### src/rtl/axi4_lite_arbiter_pkg.sv
// Shared definitions for the 2-master AXI4-Lite arbiter: FSM encoding and response codes.
package axi4_lite_arbiter_pkg;

    typedef enum logic [1:0] {
        ST_IDLE  = 2'b00,
        ST_WRITE = 2'b01,
        ST_READ  = 2'b10
    } arb_state_e;

    localparam logic [1:0] RESP_OKAY = 2'b00;

endpackage

### src/rtl/axi4_lite_rr_pick.sv
// Two-requester selector: round-robin with a registered pointer, or fixed priority to requester 0.
module axi4_lite_rr_pick #(
    parameter int FIXED_PRIO = 0
) (
    input  logic       clk_i,
    input  logic       rst_ni,
    input  logic [1:0] req_i,
    input  logic       take_i,
    output logic [1:0] gnt_o
);

    // prio_q = 1 means requester 1 wins the next tie (requester 0 was granted last)
    logic prio_q;
    logic prio_d;

    always_comb begin
        gnt_o = 2'b00;
        if (FIXED_PRIO != 0) begin
            if (req_i[0])      gnt_o = 2'b01;
            else if (req_i[1]) gnt_o = 2'b10;
        end else if (req_i == 2'b11) begin
            gnt_o = prio_q ? 2'b10 : 2'b01;
        end else begin
            gnt_o = req_i;
        end
    end

    assign prio_d = take_i ? gnt_o[0] : prio_q;

    always_ff @(posedge clk_i or negedge rst_ni) begin
        if (!rst_ni) prio_q <= 1'b0;
        else         prio_q <= prio_d;
    end

endmodule

### src/rtl/axi4_lite_arbiter.sv
// 2-master -> 1-slave AXI4-Lite arbiter (M0 = data, M1 = instruction fetch).
// One whole transaction is granted at a time; the slave never sees overlap.
module axi4_lite_arbiter
    import axi4_lite_arbiter_pkg::*;
#(
    parameter int DATA_W     = 32,
    parameter int ADDR_W     = 32,
    parameter int FIXED_PRIO = 0
) (
    input  logic                ACLK,
    input  logic                ARESTn,
    // master 0
    input  logic                M0_AW_VALID,
    input  logic [ADDR_W-1:0]   M0_AW_ADDR,
    output logic                M0_AW_READY,
    input  logic                M0_W_VALID,
    input  logic [DATA_W-1:0]   M0_W_DATA,
    input  logic [DATA_W/8-1:0] M0_W_STRB,
    output logic                M0_W_READY,
    output logic                M0_B_VALID,
    output logic [1:0]          M0_B_RESP,
    input  logic                M0_B_READY,
    input  logic                M0_AR_VALID,
    input  logic [ADDR_W-1:0]   M0_AR_ADDR,
    output logic                M0_AR_READY,
    output logic                M0_R_VALID,
    output logic [DATA_W-1:0]   M0_R_DATA,
    output logic [1:0]          M0_R_RESP,
    input  logic                M0_R_READY,
    // master 1
    input  logic                M1_AW_VALID,
    input  logic [ADDR_W-1:0]   M1_AW_ADDR,
    output logic                M1_AW_READY,
    input  logic                M1_W_VALID,
    input  logic [DATA_W-1:0]   M1_W_DATA,
    input  logic [DATA_W/8-1:0] M1_W_STRB,
    output logic                M1_W_READY,
    output logic                M1_B_VALID,
    output logic [1:0]          M1_B_RESP,
    input  logic                M1_B_READY,
    input  logic                M1_AR_VALID,
    input  logic [ADDR_W-1:0]   M1_AR_ADDR,
    output logic                M1_AR_READY,
    output logic                M1_R_VALID,
    output logic [DATA_W-1:0]   M1_R_DATA,
    output logic [1:0]          M1_R_RESP,
    input  logic                M1_R_READY,
    // slave
    output logic                S_AW_VALID,
    output logic [ADDR_W-1:0]   S_AW_ADDR,
    input  logic                S_AW_READY,
    output logic                S_W_VALID,
    output logic [DATA_W-1:0]   S_W_DATA,
    output logic [DATA_W/8-1:0] S_W_STRB,
    input  logic                S_W_READY,
    input  logic                S_B_VALID,
    input  logic [1:0]          S_B_RESP,
    output logic                S_B_READY,
    output logic                S_AR_VALID,
    output logic [ADDR_W-1:0]   S_AR_ADDR,
    input  logic                S_AR_READY,
    input  logic                S_R_VALID,
    input  logic [DATA_W-1:0]   S_R_DATA,
    input  logic [1:0]          S_R_RESP,
    output logic                S_R_READY,
    output logic [1:0]          GRANT
);

    localparam int STRB_W = DATA_W / 8;

    arb_state_e state_q;
    logic [1:0] grant_q;
    logic       aw_done_q;
    logic       w_done_q;
    logic       ar_done_q;

    logic [1:0] wr_req;
    logic [1:0] rd_req;
    logic [1:0] req;
    logic [1:0] pick;
    logic       take;

    assign wr_req = {M1_AW_VALID | M1_W_VALID, M0_AW_VALID | M0_W_VALID};
    assign rd_req = {M1_AR_VALID, M0_AR_VALID};
    assign req    = wr_req | rd_req;
    assign take   = (state_q == ST_IDLE) && (|req);

    axi4_lite_rr_pick #(
        .FIXED_PRIO (FIXED_PRIO)
    ) u_pick (
        .clk_i  (ACLK),
        .rst_ni (ARESTn),
        .req_i  (req),
        .take_i (take),
        .gnt_o  (pick)
    );

    logic g0;
    logic g1;
    logic wr_act;
    logic rd_act;

    assign g0     = grant_q[0];
    assign g1     = grant_q[1];
    assign wr_act = (state_q == ST_WRITE);
    assign rd_act = (state_q == ST_READ);

    // Request-side mux: grant bits mask each master, so payload is zero when idle
    logic m_aw_valid;
    logic m_w_valid;
    logic m_ar_valid;
    logic m_b_ready;
    logic m_r_ready;

    assign m_aw_valid = (g0 & M0_AW_VALID) | (g1 & M1_AW_VALID);
    assign m_w_valid  = (g0 & M0_W_VALID)  | (g1 & M1_W_VALID);
    assign m_ar_valid = (g0 & M0_AR_VALID) | (g1 & M1_AR_VALID);
    assign m_b_ready  = (g0 & M0_B_READY)  | (g1 & M1_B_READY);
    assign m_r_ready  = (g0 & M0_R_READY)  | (g1 & M1_R_READY);

    assign S_AW_ADDR = ({ADDR_W{g0}} & M0_AW_ADDR) | ({ADDR_W{g1}} & M1_AW_ADDR);
    assign S_W_DATA  = ({DATA_W{g0}} & M0_W_DATA)  | ({DATA_W{g1}} & M1_W_DATA);
    assign S_W_STRB  = ({STRB_W{g0}} & M0_W_STRB)  | ({STRB_W{g1}} & M1_W_STRB);
    assign S_AR_ADDR = ({ADDR_W{g0}} & M0_AR_ADDR) | ({ADDR_W{g1}} & M1_AR_ADDR);

    logic aw_open;
    logic w_open;
    logic ar_open;

    assign aw_open = wr_act & ~aw_done_q;
    assign w_open  = wr_act & ~w_done_q;
    assign ar_open = rd_act & ~ar_done_q;

    assign S_AW_VALID = aw_open & m_aw_valid;
    assign S_W_VALID  = w_open  & m_w_valid;
    assign S_AR_VALID = ar_open & m_ar_valid;
    assign S_B_READY  = wr_act  & m_b_ready;
    assign S_R_READY  = rd_act  & m_r_ready;

    assign M0_AW_READY = g0 & aw_open & S_AW_READY;
    assign M1_AW_READY = g1 & aw_open & S_AW_READY;
    assign M0_W_READY  = g0 & w_open  & S_W_READY;
    assign M1_W_READY  = g1 & w_open  & S_W_READY;
    assign M0_AR_READY = g0 & ar_open & S_AR_READY;
    assign M1_AR_READY = g1 & ar_open & S_AR_READY;

    // Responses pass straight through to the owner; RESP is never rewritten
    assign M0_B_VALID = g0 & wr_act & S_B_VALID;
    assign M1_B_VALID = g1 & wr_act & S_B_VALID;
    assign M0_B_RESP  = (g0 & wr_act) ? S_B_RESP : RESP_OKAY;
    assign M1_B_RESP  = (g1 & wr_act) ? S_B_RESP : RESP_OKAY;
    assign M0_R_VALID = g0 & rd_act & S_R_VALID;
    assign M1_R_VALID = g1 & rd_act & S_R_VALID;
    assign M0_R_DATA  = {DATA_W{g0 & rd_act}} & S_R_DATA;
    assign M1_R_DATA  = {DATA_W{g1 & rd_act}} & S_R_DATA;
    assign M0_R_RESP  = (g0 & rd_act) ? S_R_RESP : RESP_OKAY;
    assign M1_R_RESP  = (g1 & rd_act) ? S_R_RESP : RESP_OKAY;

    logic aw_hs;
    logic w_hs;
    logic ar_hs;
    logic b_hs;
    logic r_hs;

    assign aw_hs = S_AW_VALID & S_AW_READY;
    assign w_hs  = S_W_VALID  & S_W_READY;
    assign ar_hs = S_AR_VALID & S_AR_READY;
    assign b_hs  = S_B_VALID  & S_B_READY;
    assign r_hs  = S_R_VALID  & S_R_READY;

    always_ff @(posedge ACLK or negedge ARESTn) begin
        if (!ARESTn) begin
            state_q   <= ST_IDLE;
            grant_q   <= 2'b00;
            aw_done_q <= 1'b0;
            w_done_q  <= 1'b0;
            ar_done_q <= 1'b0;
        end else begin
            case (state_q)
                ST_IDLE: begin
                    if (|req) begin
                        grant_q <= pick;
                        state_q <= (|(wr_req & pick)) ? ST_WRITE : ST_READ;
                    end
                end
                ST_WRITE: begin
                    if (aw_hs) aw_done_q <= 1'b1;
                    if (w_hs)  w_done_q  <= 1'b1;
                    if (b_hs) begin
                        state_q   <= ST_IDLE;
                        grant_q   <= 2'b00;
                        aw_done_q <= 1'b0;
                        w_done_q  <= 1'b0;
                    end
                end
                ST_READ: begin
                    if (ar_hs) ar_done_q <= 1'b1;
                    if (r_hs) begin
                        state_q   <= ST_IDLE;
                        grant_q   <= 2'b00;
                        ar_done_q <= 1'b0;
                    end
                end
                default: begin
                    state_q <= ST_IDLE;
                    grant_q <= 2'b00;
                end
            endcase
        end
    end

    assign GRANT = grant_q;

endmodule
### config.mk
export PLATFORM = asap7
export DESIGN_NAME = axi4_lite_arbiter
export DESIGN_NICKNAME = d
export VERILOG_FILES = /design/src/rtl/axi4_lite_arbiter_pkg.sv /design/src/rtl/axi4_lite_rr_pick.sv /design/src/rtl/axi4_lite_arbiter.sv
export SDC_FILE = /design/constraint.sdc
export NUM_CORES = 1
export LEC_CHECK = 0
export BUFFER_PORTS_ARGS = -buffer_cell BUFx2_ASAP7_75t_R
export CAP_MARGIN = 20
export CORE_AREA = 0.5 0.5 14.7 14.9
export CORNER = TC
export DETAILED_ROUTE_END_ITERATION = 7
export DIE_AREA = 0 0 15.2 15.4
export GPL_TIMING_DRIVEN = 0
export PLACE_DENSITY = 0.56
export REMOVE_ABC_BUFFERS = 1
export SLEW_MARGIN = 20
export SYNTH_ARGS = -nofsm -noshare
export SYNTH_HDL_FRONTEND = slang
export SYNTH_SLANG_ARGS = --single-unit
### constraint.sdc
# times in ps, capacitances in fF
create_clock -name ACLK -period 255 [get_ports ACLK]
set_input_delay 38.25 -clock ACLK [delete_from_list [all_inputs] [get_ports ACLK]]
set_output_delay 38.25 -clock ACLK [all_outputs]
set_load 5 [all_outputs]
==> flow_metrics.env, run 1 <==
export IMPL_power_density_nw_per_um2=20300
export IMPL_worst_slack_ps=-29.4
export IMPL_firstDrtPassIters=2
export IMPL_netlist_area_um2=32.6
export IMPL_rows=53
export IMPL_yosys_area_top_type_share_pct=36.2
export IMPL_num_io_pins=442
export IMPL_port_buffers=441
export IMPL_critical_path_buf_inv_count=4
export IMPL_whs_ps=5.54
export IMPL_nNetsFinal=1033
export IMPL_clock_sinks=8
export IMPL_ys_top_cells_by_count="AO22x1 (90), AND2x2 (82), BUFx2 (22)"
export IMPL_synth_most_common_cell="AO22x1"
export IMPL_path_clk_slew_ps=13
export IMPL_die_h_um=15.4
export IMPL_grt_pass1_vias=5687
export IMPL_pwr_share_seq_pct=4.2
export IMPL_initial_core_util_pct=16.1
export IMPL_place_area_um2=65.4
export IMPL_tritoncts="built"
export IMPL_synthTopCellsByArea="AO22x1 (36%), AND2x2 (22%), DFFASRHQNx1 (9.3%)"
export IMPL_critPathKind="reg -> out"
export IMPL_core_area_um2=202
export IMPL_crit_chain="BUFx6f -> BUFx12f -> INVx5 -> AO22x1 -> BUFx3"
export IMPL_finalSetupViolations=189
export IMPL_cp_top_family="buffers and inverters"
export IMPL_cp_start_kind="register"
export IMPL_relSlewSlack_pct=82.9
export IMPL_rsz0062_at_grt="yes"
export IMPL_fp_dieW_um=15.2
export IMPL_grt_max_degree=18
export IMPL_cp_required_ps=217
export IMPL_grt_pass1_wl_um=3280
export IMPL_endpoint_kind="primary output"
export IMPL_worstSkewPairLatency_ps=46
export IMPL_worstPathMaxFanout=7
export IMPL_fin_crit_ps=284
export IMPL_synth_area_leader_cell="AO22x1"
export IMPL_stdcell_area_um2=92.2
export IMPL_die_area_um2=234
export IMPL_drive_gt1_share_pct=86.9
export IMPL_leakage_nw=123
export IMPL_internal_power_w=0.000888
export IMPL_cpMaxStageDelayCell="DFFASRHQNx1"
export IMPL_synth_cells=288
export IMPL_timing_fmax_ghz=3.52
export IMPL_filler_cell_count=926
export IMPL_clkPwrFrac_pct=1.8
export IMPL_drt_initial_drc_count=64
export IMPL_cts_root_buffer="BUFx4"
export IMPL_antenna_cells=0
export IMPL_avgSynthCellArea_um2=0.113
export IMPL_synth_distinct_cells=27
export IMPL_gp_congestion=0.616
export IMPL_ys_ff_latch=8
export IMPL_max_cap_violations=0
export IMPL_max_stage_delay_ps=64
export IMPL_drv_slew=0
export IMPL_ys_seq_area_share_pct=9.30
export IMPL_fin_util_pct=45.5
export IMPL_hold_viol=0
export IMPL_violations="setup timing"
export IMPL_area_delta_synth_final_pct=183
export IMPL_viasPerCell=6.70
export IMPL_hold_class="in -> async"
export IMPL_total_power_w=0.00187
export IMPL_area_sequential_um2=3.03
export IMPL_ant_nets=0
export IMPL_post_drt_wl_per_cell_um=2.85
export IMPL_overflow=0
export IMPL_pwr_share_comb_pct=94.0
export IMPL_multiInputGateArea_um2=34.4
export IMPL_status="finished, violations left"
export IMPL_switchingPower_w=0.000980
export IMPL_synthesis_yosys_warnings=1
export IMPL_wirelength_um=2520
export IMPL_synth_ff_type="DFFASRHQNx1"
export IMPL_htreeDepth=1
export IMPL_numCtsBuffers=3
export IMPL_p_sw_share_pct=52.4
export IMPL_crit_arrival_ps=246
export IMPL_dp_hpwl_um=1470
export IMPL_worst_pin_slew_ps=54.8
export IMPL_grt_usage_pct=11.5
export IMPL_period_share_pct=112
export IMPL_ir_worst_vdd_v=0.00554
export IMPL_vias=5919
export IMPL_pre_cts_slack_ps=-85.4
export IMPL_clockBufferDepth=2
export IMPL_drc=0
export IMPL_fin_skew_ps=1.39
export IMPL_async_flop_share_pct=100
-- routing by layer --
metal  part of all wire, %  wire [um]  track usage [%]
M4                      18        441             7.59
M2                      34        864             23.1
M5                     6.0        152             3.74
M6                       0          0                0
M3                      42       1060             22.0
M7                       0          0                0
-- power by group through the flow --
stage | sequential (W) | clock [W] | combinational, W
6_report | 0.0000776 | 0.0000338 | 0.00176
5_1_grt | 0.0000788 | 0.0000353 | 0.00181
4_1_cts | 0.0000774 | 0.0000339 | 0.00163
3_5_place_dp | 0.0000867 | 0 | 0.00110
3_3_place_gp | 0.0000862 | 0 | 0.00111
2_1_floorplan | 0.0000816 | 0 | 0.000728
-- repair_timing --
action / CTS / global route
hold endpoints to repair: 8 / 0
setup buffers: 26 / 2
pin swaps: 26 / 84
gates cloned: 39 / 3
setup endpoints to repair: 196 / 189
hold buffers: 1 / 0
gates resized for setup: 469 / 230
-- cells by family after synthesis --
logic type      count (synthesis)  synth area share, %
compound gates                123                 48.7
other cells                     1                0.134
simple gates                  113                 31.7
flops                           8                 9.30
buf+inv                        43                 10.2
-- cells in the final DEF (no fill, tap or decap), types with 2 or more instances in the layout --
cell	synthesis	routed
AND2x2	82	6
AND2x4	0	76
AND3x1	9	7
AND3x4	2	18
AND4x1	6	6
AO21x1	2	2
AO22x1	90	45
AO22x2	10	55
AOI22x1	2	2
BUFx12f	1	6
BUFx2	22	253
BUFx3	7	73
BUFx4	0	3
BUFx6f	2	138
DFFASRHQNx1	8	8
INVx1	7	7
INVx11	0	2
INVx4	0	3
INVx5	0	2
INVx6	0	7
INVx8	0	16
NAND2x1	4	4
NOR2x1	3	3
OA211x2	4	4
OA21x2	11	11
OAI21x1	2	2
OR3x1	2	2
OR4x1	4	4
TIEHIx1	1	8
-- per-stage QoR --
stage,setup TNS (ps),std cells
floorplan,-5618,263
global placement,-14836,810
global route,-4844,884
CTS,-3283,879
detailed placement,-9929,810
finish,-3707,884
-- registers in the layout, summed over array words and instances, names as in the netlist --
signal / count
GRANT: 2
ar_done_q: 1
aw_done_q: 1
state_q: 2
u_pick.prio_q: 1
w_done_q: 1
-- layout make-up --
cell class	count	area share (%)
timing repair buffer	471	50.6
timing repair inverter	27	3.80
multi-input combinational	250	37.3
tap	106	3.35
clock buffer	3	0.332
tie	8	0.380
inverter	11	0.949
sequential	8	3.29
-- worst paths after layout --
path                            start            to  slack, ps  depth (start not counted)
max in group asynchronous      ARESTn     aw_done_q        238                          2
max                          GRANT[1]  S_W_DATA[11]        -29                          5
min in group ACLK          S_AR_READY     ar_done_q         33                          3
min reg2reg                 aw_done_q     aw_done_q         85                          2
max reg2reg                state_q[1]      GRANT[0]        0.8                          8
min                            ARESTn     ar_done_q          6                          2
(Power assumes the default switching activity.)
==> inputs of run 2 (changes only) <==
Settings changed: CORE_AREA 0.5 0.5 14.7 14.9 to 1.2 1.2 14 14.2, CTS_BUF_LIST from default to BUFx8_ASAP7_75t_R, PLACE_DENSITY 0.56 to 0.64.
Clock period 255 ps to 300 ps, I/O delays scaled along.
==> run 2 against run 1 <==
The run now ends clean. Hold slack got worse by 3.0 ps. Critical path depth fell by 1. Sequential cell count is the same. Final area down 26%. Non-clock buffer count fell by 16. Sequential power down 14%.
==> flow_metrics.env, run 2 (synthesis results as in run 1) <==
export IMPL_nNetsFinal=984
export IMPL_num_io_pins=442
export IMPL_timing_fmax_ghz=3.39
export IMPL_stdcell_area_um2=68.6
export IMPL_finalSetupViolations=0
export IMPL_rsz0062_at_grt="yes"
export IMPL_worst_slack_ps=5.00
export IMPL_drc=0
export IMPL_place_inst=798
export IMPL_clockBufferDepth=2
export IMPL_cp_start_kind="register"
export IMPL_cp_required_ps=255
export IMPL_ctsHoldBuffers=0
export IMPL_m2_length_um=677
export IMPL_grt_pass1_vias=5115
export IMPL_status="complete, no violations"
export IMPL_power_density_nw_per_um2=16400
export IMPL_port_buffers=441
export IMPL_critPathKind="reg -> out"
export IMPL_core_area_um2=162
export IMPL_total_power_w=0.00112
export IMPL_vias=5283
export IMPL_overflow=0
export IMPL_max_cap_violations=0
export IMPL_mostFrequentLayoutCells="BUFx2 (423), AO22x1 (90), AND2x2 (82), BUFx3 (30), OA21x2 (11)"
export IMPL_fin_skew_ps=0.691
export IMPL_grt_max_degree=56
export IMPL_final_common_cell="BUFx2"
export IMPL_wl_m3_um=867
export IMPL_die_area_um2=234
export IMPL_htreeDepth=1
export IMPL_hold_class="in -> async"
export IMPL_wirelength_um=2290
export IMPL_relSlewSlack_pct=82.1
export IMPL_path_clk_slew_ps=10
export IMPL_post_drt_wl_per_cell_um=2.78
export IMPL_pre_cts_slack_ps=-46.4
export IMPL_area_delta_synth_final_pct=111
export IMPL_fp_dieW_um=15.2
export IMPL_fin_cells=823
export IMPL_wl_m4_um=496
export IMPL_rows=47
export IMPL_viasPerCell=6.42
export IMPL_hold_viol=0
export IMPL_initial_core_util_pct=20.2
export IMPL_grt_usage_pct=11.0
export IMPL_leakage_nw=67.5
export IMPL_worstPathMaxFanout=11
export IMPL_drv_slew=0
export IMPL_crit_arrival_ps=250
export IMPL_drt_initial_drc_count=48
export IMPL_grt_pass1_wl_um=3140
export IMPL_filler_cell_count=862
export IMPL_antenna_cells=0
export IMPL_die_h_um=15.4
export IMPL_cts_root_buffer="BUFx8"
export IMPL_period_share_pct=98.3
export IMPL_dp_hpwl_um=1860
export IMPL_fin_crit_ps=295
export IMPL_firstDrtPassIters=3
export IMPL_ant_nets=0
export IMPL_ir_worst_vdd_v=0.00373
export IMPL_worst_pin_slew_ps=57.1
export IMPL_gp_congestion=0.600
export IMPL_whs_ps=2.55
export IMPL_clock_sinks=8
export IMPL_drive_gt1_share_pct=79.6
export IMPL_place_area_um2=65.0
export IMPL_dr_max_layer_used="M6"
export IMPL_endpoint_kind="primary output"
export IMPL_tritoncts="built"
export IMPL_worstSkewPairLatency_ps=41
export IMPL_numCtsBuffers=3
## run 2: metrics by stage
step | setup TNS [ps] | util [%]
3_5_place_dp | -2666 | 40.2
4_1_cts | 0 | 42.1
6_report | 0 | 42.4
5_1_grt | -3.34 | 42.4
3_3_place_gp | -6942 | 40.2
2_1_floorplan | -789 | -
## run 2: path summary, 6_finish.rpt
path | start | to | slack, ps | cells after the start
setup / recovery | state_q[0] | M0_W_READY | 5 | 4
max in group asynchronous | ARESTn | state_q[0] | 288 | 1
setup reg to reg | GRANT[0] | GRANT[0] | 56 | 6
hold / removal | ARESTn | u_pick.prio_q | 3 | 1
min in group ACLK | M0_B_READY | state_q[0] | 45 | 4
hold reg to reg | ar_done_q | ar_done_q | 83 | 2
## run 2: power by group
part / internal (W) / total (W) / switching [W]
combinational: 0.000386 / 0.00101 / 0.000625
clock: 0.0000337 / 0.0000453 / 0.0000116
sequential: 0.0000510 / 0.0000670 / 0.0000161
## run 2: timing repair
item | CTS | global route
cloned | 7 | 1
setup buffers | 13 | 1
setup endpoints to repair | 190 | 50
pin swaps | 3 | 2
gates resized for setup | 13 | 23
## run 2: worst max-delay path, cell delays in order (launching register included)
cell and delay [ps]:
DFFASRHQNx1 74, INVx3 29, AND3x1 42, AND3x1 31, BUFx2 30
## run 2: metal layers
layer	vias up	global-route usage (%)
M1	1967	-
M2	2523	19.1
M3	585	19.0
M4	204	10.2
M5	4	6.49
M6	0	0.0821
M7	-	0
## run 2: final cells by class
type / count / area [um^2] / share of cell area, %
clock buffer: 3 / 0.525 / 0.765
tie: 8 / 0.350 / 0.510
timing repair inverter: 5 / 0.714 / 1.04
multi-input combinational: 239 / 26.8 / 39.1
tap: 94 / 2.74 / 3.99
sequential: 8 / 3.03 / 4.42
timing repair buffer: 455 / 33.8 / 49.2
inverter: 11 / 0.714 / 1.04
==> inputs of run 3 (changes only) <==
Settings changed: ABC_AREA from default to 1, CORE_AREA 1.2 1.2 14 14.2 to 1.2 1.2 13.9 14.1, CTS_CLUSTER_SIZE from default to 16, DIE_AREA 0 0 15.2 15.4 to 0 0 15.1 15.3, GPL_ROUTABILITY_DRIVEN from default to 0, PLACE_DENSITY 0.64 to 0.66.
==> run 3 against run 2 <==
The flow now finishes with violations (setup timing). Wire length rose by 4.5%. Sequential share of layout area shrank 0.20 points. Clock-buffer cell count stayed put. Largest power group unchanged.
==> flow_metrics.env, run 3 <==
export IMPL_overflow=0
export IMPL_port_buffers=441
export IMPL_async_flop_share_pct=100
export IMPL_place_inst=810
export IMPL_firstDrtPassIters=3
export IMPL_synth_area_leader_cell="AO22x1"
export IMPL_synth_most_common_cell="AO22x1"
export IMPL_grt_usage_pct=11.2
export IMPL_fin_setup_tns_ps=-2.70
export IMPL_wl_m4_um=481
export IMPL_total_power_w=0.00130
export IMPL_num_io_pins=442
export IMPL_mostFrequentLayoutCells="BUFx2 (404), AND3x1 (82), AO22x1 (54), AO22x2 (46), BUFx3 (44)"
export IMPL_power_density_nw_per_um2=18200
export IMPL_antenna_cells=0
export IMPL_period_share_pct=101
export IMPL_post_drt_wl_per_cell_um=2.88
export IMPL_max_cap_violations=0
export IMPL_core_area_um2=160
export IMPL_finalSetupViolations=1
export IMPL_m2_length_um=775
export IMPL_numCtsBuffers=3
export IMPL_tritoncts="built"
export IMPL_rows=47
export IMPL_ys_top_cells_by_count="AO22x1 (91), AND3x1 (83), BUFx2 (27)"
export IMPL_worst_slack_ps=-2.70
export IMPL_drc=0
export IMPL_drive_gt1_share_pct=71.3
export IMPL_wl_m3_um=856
export IMPL_hold_class="in -> async"
export IMPL_area_delta_synth_final_pct=109
export IMPL_r2r_start="GRANT[1]"
export IMPL_crit_end="S_AW_ADDR[0]"
export IMPL_timing_fmax_ghz=3.30
export IMPL_clock_sinks=8
export IMPL_ff2ff_path_depth=7
export IMPL_vias=5620
export IMPL_grt_max_degree=75
export IMPL_yosys_area_top_type_share_pct=34.7
export IMPL_cp_required_ps=255
export IMPL_path_clk_slew_ps=10
export IMPL_filler_cell_count=873
export IMPL_viasPerCell=6.77
export IMPL_crit_start="GRANT[1]"
export IMPL_hold_viol=0
export IMPL_synthesis_yosys_warnings=1
export IMPL_worstPathMaxFanout=72
export IMPL_worstSkewPairLatency_ps=41
export IMPL_cp_start_kind="register"
export IMPL_wirelength_um=2390
export IMPL_leakage_nw=69.8
export IMPL_netlist_area_um2=34.4
export IMPL_whs_ps=2.74
export IMPL_die_h_um=15.3
export IMPL_initial_core_util_pct=21.5
export IMPL_avgSynthCellArea_um2=0.114
export IMPL_critPathKind="reg -> out"
export IMPL_fin_util_pct=44.8
export IMPL_die_area_um2=231
export IMPL_ys_seq_area_share_pct=8.81
export IMPL_nNetsFinal=991
export IMPL_rsz0062_at_grt="yes"
export IMPL_drt_initial_drc_count=194
export IMPL_htreeDepth=1
export IMPL_grt_pass1_vias=5180
export IMPL_fin_crit_ps=303
export IMPL_r2r_end="state_q[1]"
export IMPL_status="finished, violations left"
export IMPL_violations="setup timing"
export IMPL_synthTopCellsByArea="AO22x1 (35%), AND3x1 (21%), DFFASRHQNx1 (8.8%)"
export IMPL_synth_cells=303
export IMPL_synth_distinct_cells=30
export IMPL_ff2ff_setup_slack_ps=61
export IMPL_endpoint_kind="primary output"
export IMPL_ir_worst_vdd_v=0.00338
export IMPL_drv_slew=0
export IMPL_ys_ff_latch=8
export IMPL_ctsHoldBuffers=0
export IMPL_relSlewSlack_pct=63.9
export IMPL_dp_hpwl_um=1970
export IMPL_worst_pin_slew_ps=116
export IMPL_final_common_cell="BUFx2"
export IMPL_clockBufferDepth=2
export IMPL_ant_nets=0
export IMPL_grt_pass1_wl_um=3190
export IMPL_fin_skew_ps=0.918
export IMPL_crit_arrival_ps=258
export IMPL_fin_cells=830
export IMPL_cts_root_buffer="BUFx8"
export IMPL_fp_dieW_um=15.1
export IMPL_synth_ff_type="DFFASRHQNx1"
-- run 3: cell types whose count changed after synthesis, sizes merged, moves of 5 or more --
cell   delta
AOI21     +5
NOR2     +10
AND3     +75
OA21     -10
OAI21     +5
INV       +7
BUF       +7
AND2     -81
-- run 3: area by class of cell --
type                       count  area (um^2)  share of cell area [%]
clock buffer                   3        0.525                   0.730
inverter                      18         1.02                    1.42
multi-input combinational    237         27.6                    38.4
sequential                     8         3.03                    4.22
tap                           94         2.74                    3.81
tie                            8        0.350                   0.487
timing repair buffer         461         36.5                    50.8
timing repair inverter         1        0.117                   0.162
-- run 3: power breakdown --
part | switching, W | total, W | internal (W)
Combinational | 0.000720 | 0.00119 | 0.000471
Clock | 0.0000109 | 0.0000446 | 0.0000337
Sequential | 0.0000160 | 0.0000690 | 0.0000530
Total | 0.000747 | 0.00130 | 0.000558
-- run 3: worst min-delay path by stage --
stage | start | to | slack (ps)
floorplan | ARESTn | GRANT[0] | 24
global placement | ARESTn | u_pick.prio_q | 46
detailed placement | ARESTn | ar_done_q | 46
CTS | ARESTn | u_pick.prio_q | 3
global route | ARESTn | ar_done_q | 4
finish | ARESTn | ar_done_q | 3
-- run 3: logic make-up (layout without fill, tap and decap cells) --
| logic type | Yosys count | after routing | share of synthesized area, % |
|---|---|---|---|
| buf+inv | 57 | 483 | 12.8 |
| simple gates | 116 | 116 | 32.2 |
| other cells | 1 | 8 | 0.127 |
| compound gates | 121 | 121 | 46.1 |
| flops | 8 | 8 | 8.81 |
-- run 3: timing repair --
action / in CTS / in global routing
hold endpoints to repair: 0 / 0
setup buffers: 10 / 3
gates resized for setup: 22 / 74
setup endpoints to repair: 189 / 160
cloned: 1 / 3
pin swaps: 1 / 25
-- run 3: worst max-delay path, cell delays in order (launching register included) --
cell         delay, ps
DFFASRHQNx1         63
BUFx6f              30
INVx11              15
AO22x2              47
BUFx3               25
-- run 3: routing by layer --
layer  vias up  track usage [%]
M4         249             10.3
M5           2             6.39
M6           0                0
M7           -                0
M2        2707             22.1
M1        2035                -
M3         627             17.4
-- run 3: metrics by stage --
stage,setup slack [ps],cell area [um^2]
after floorplan,-90.4,31.2
after global placement,-148,66.1
after detailed placement,-32.4,67.6
after CTS,0.431,69.5
after global routing,-1.71,71.9
final,-2.70,71.9
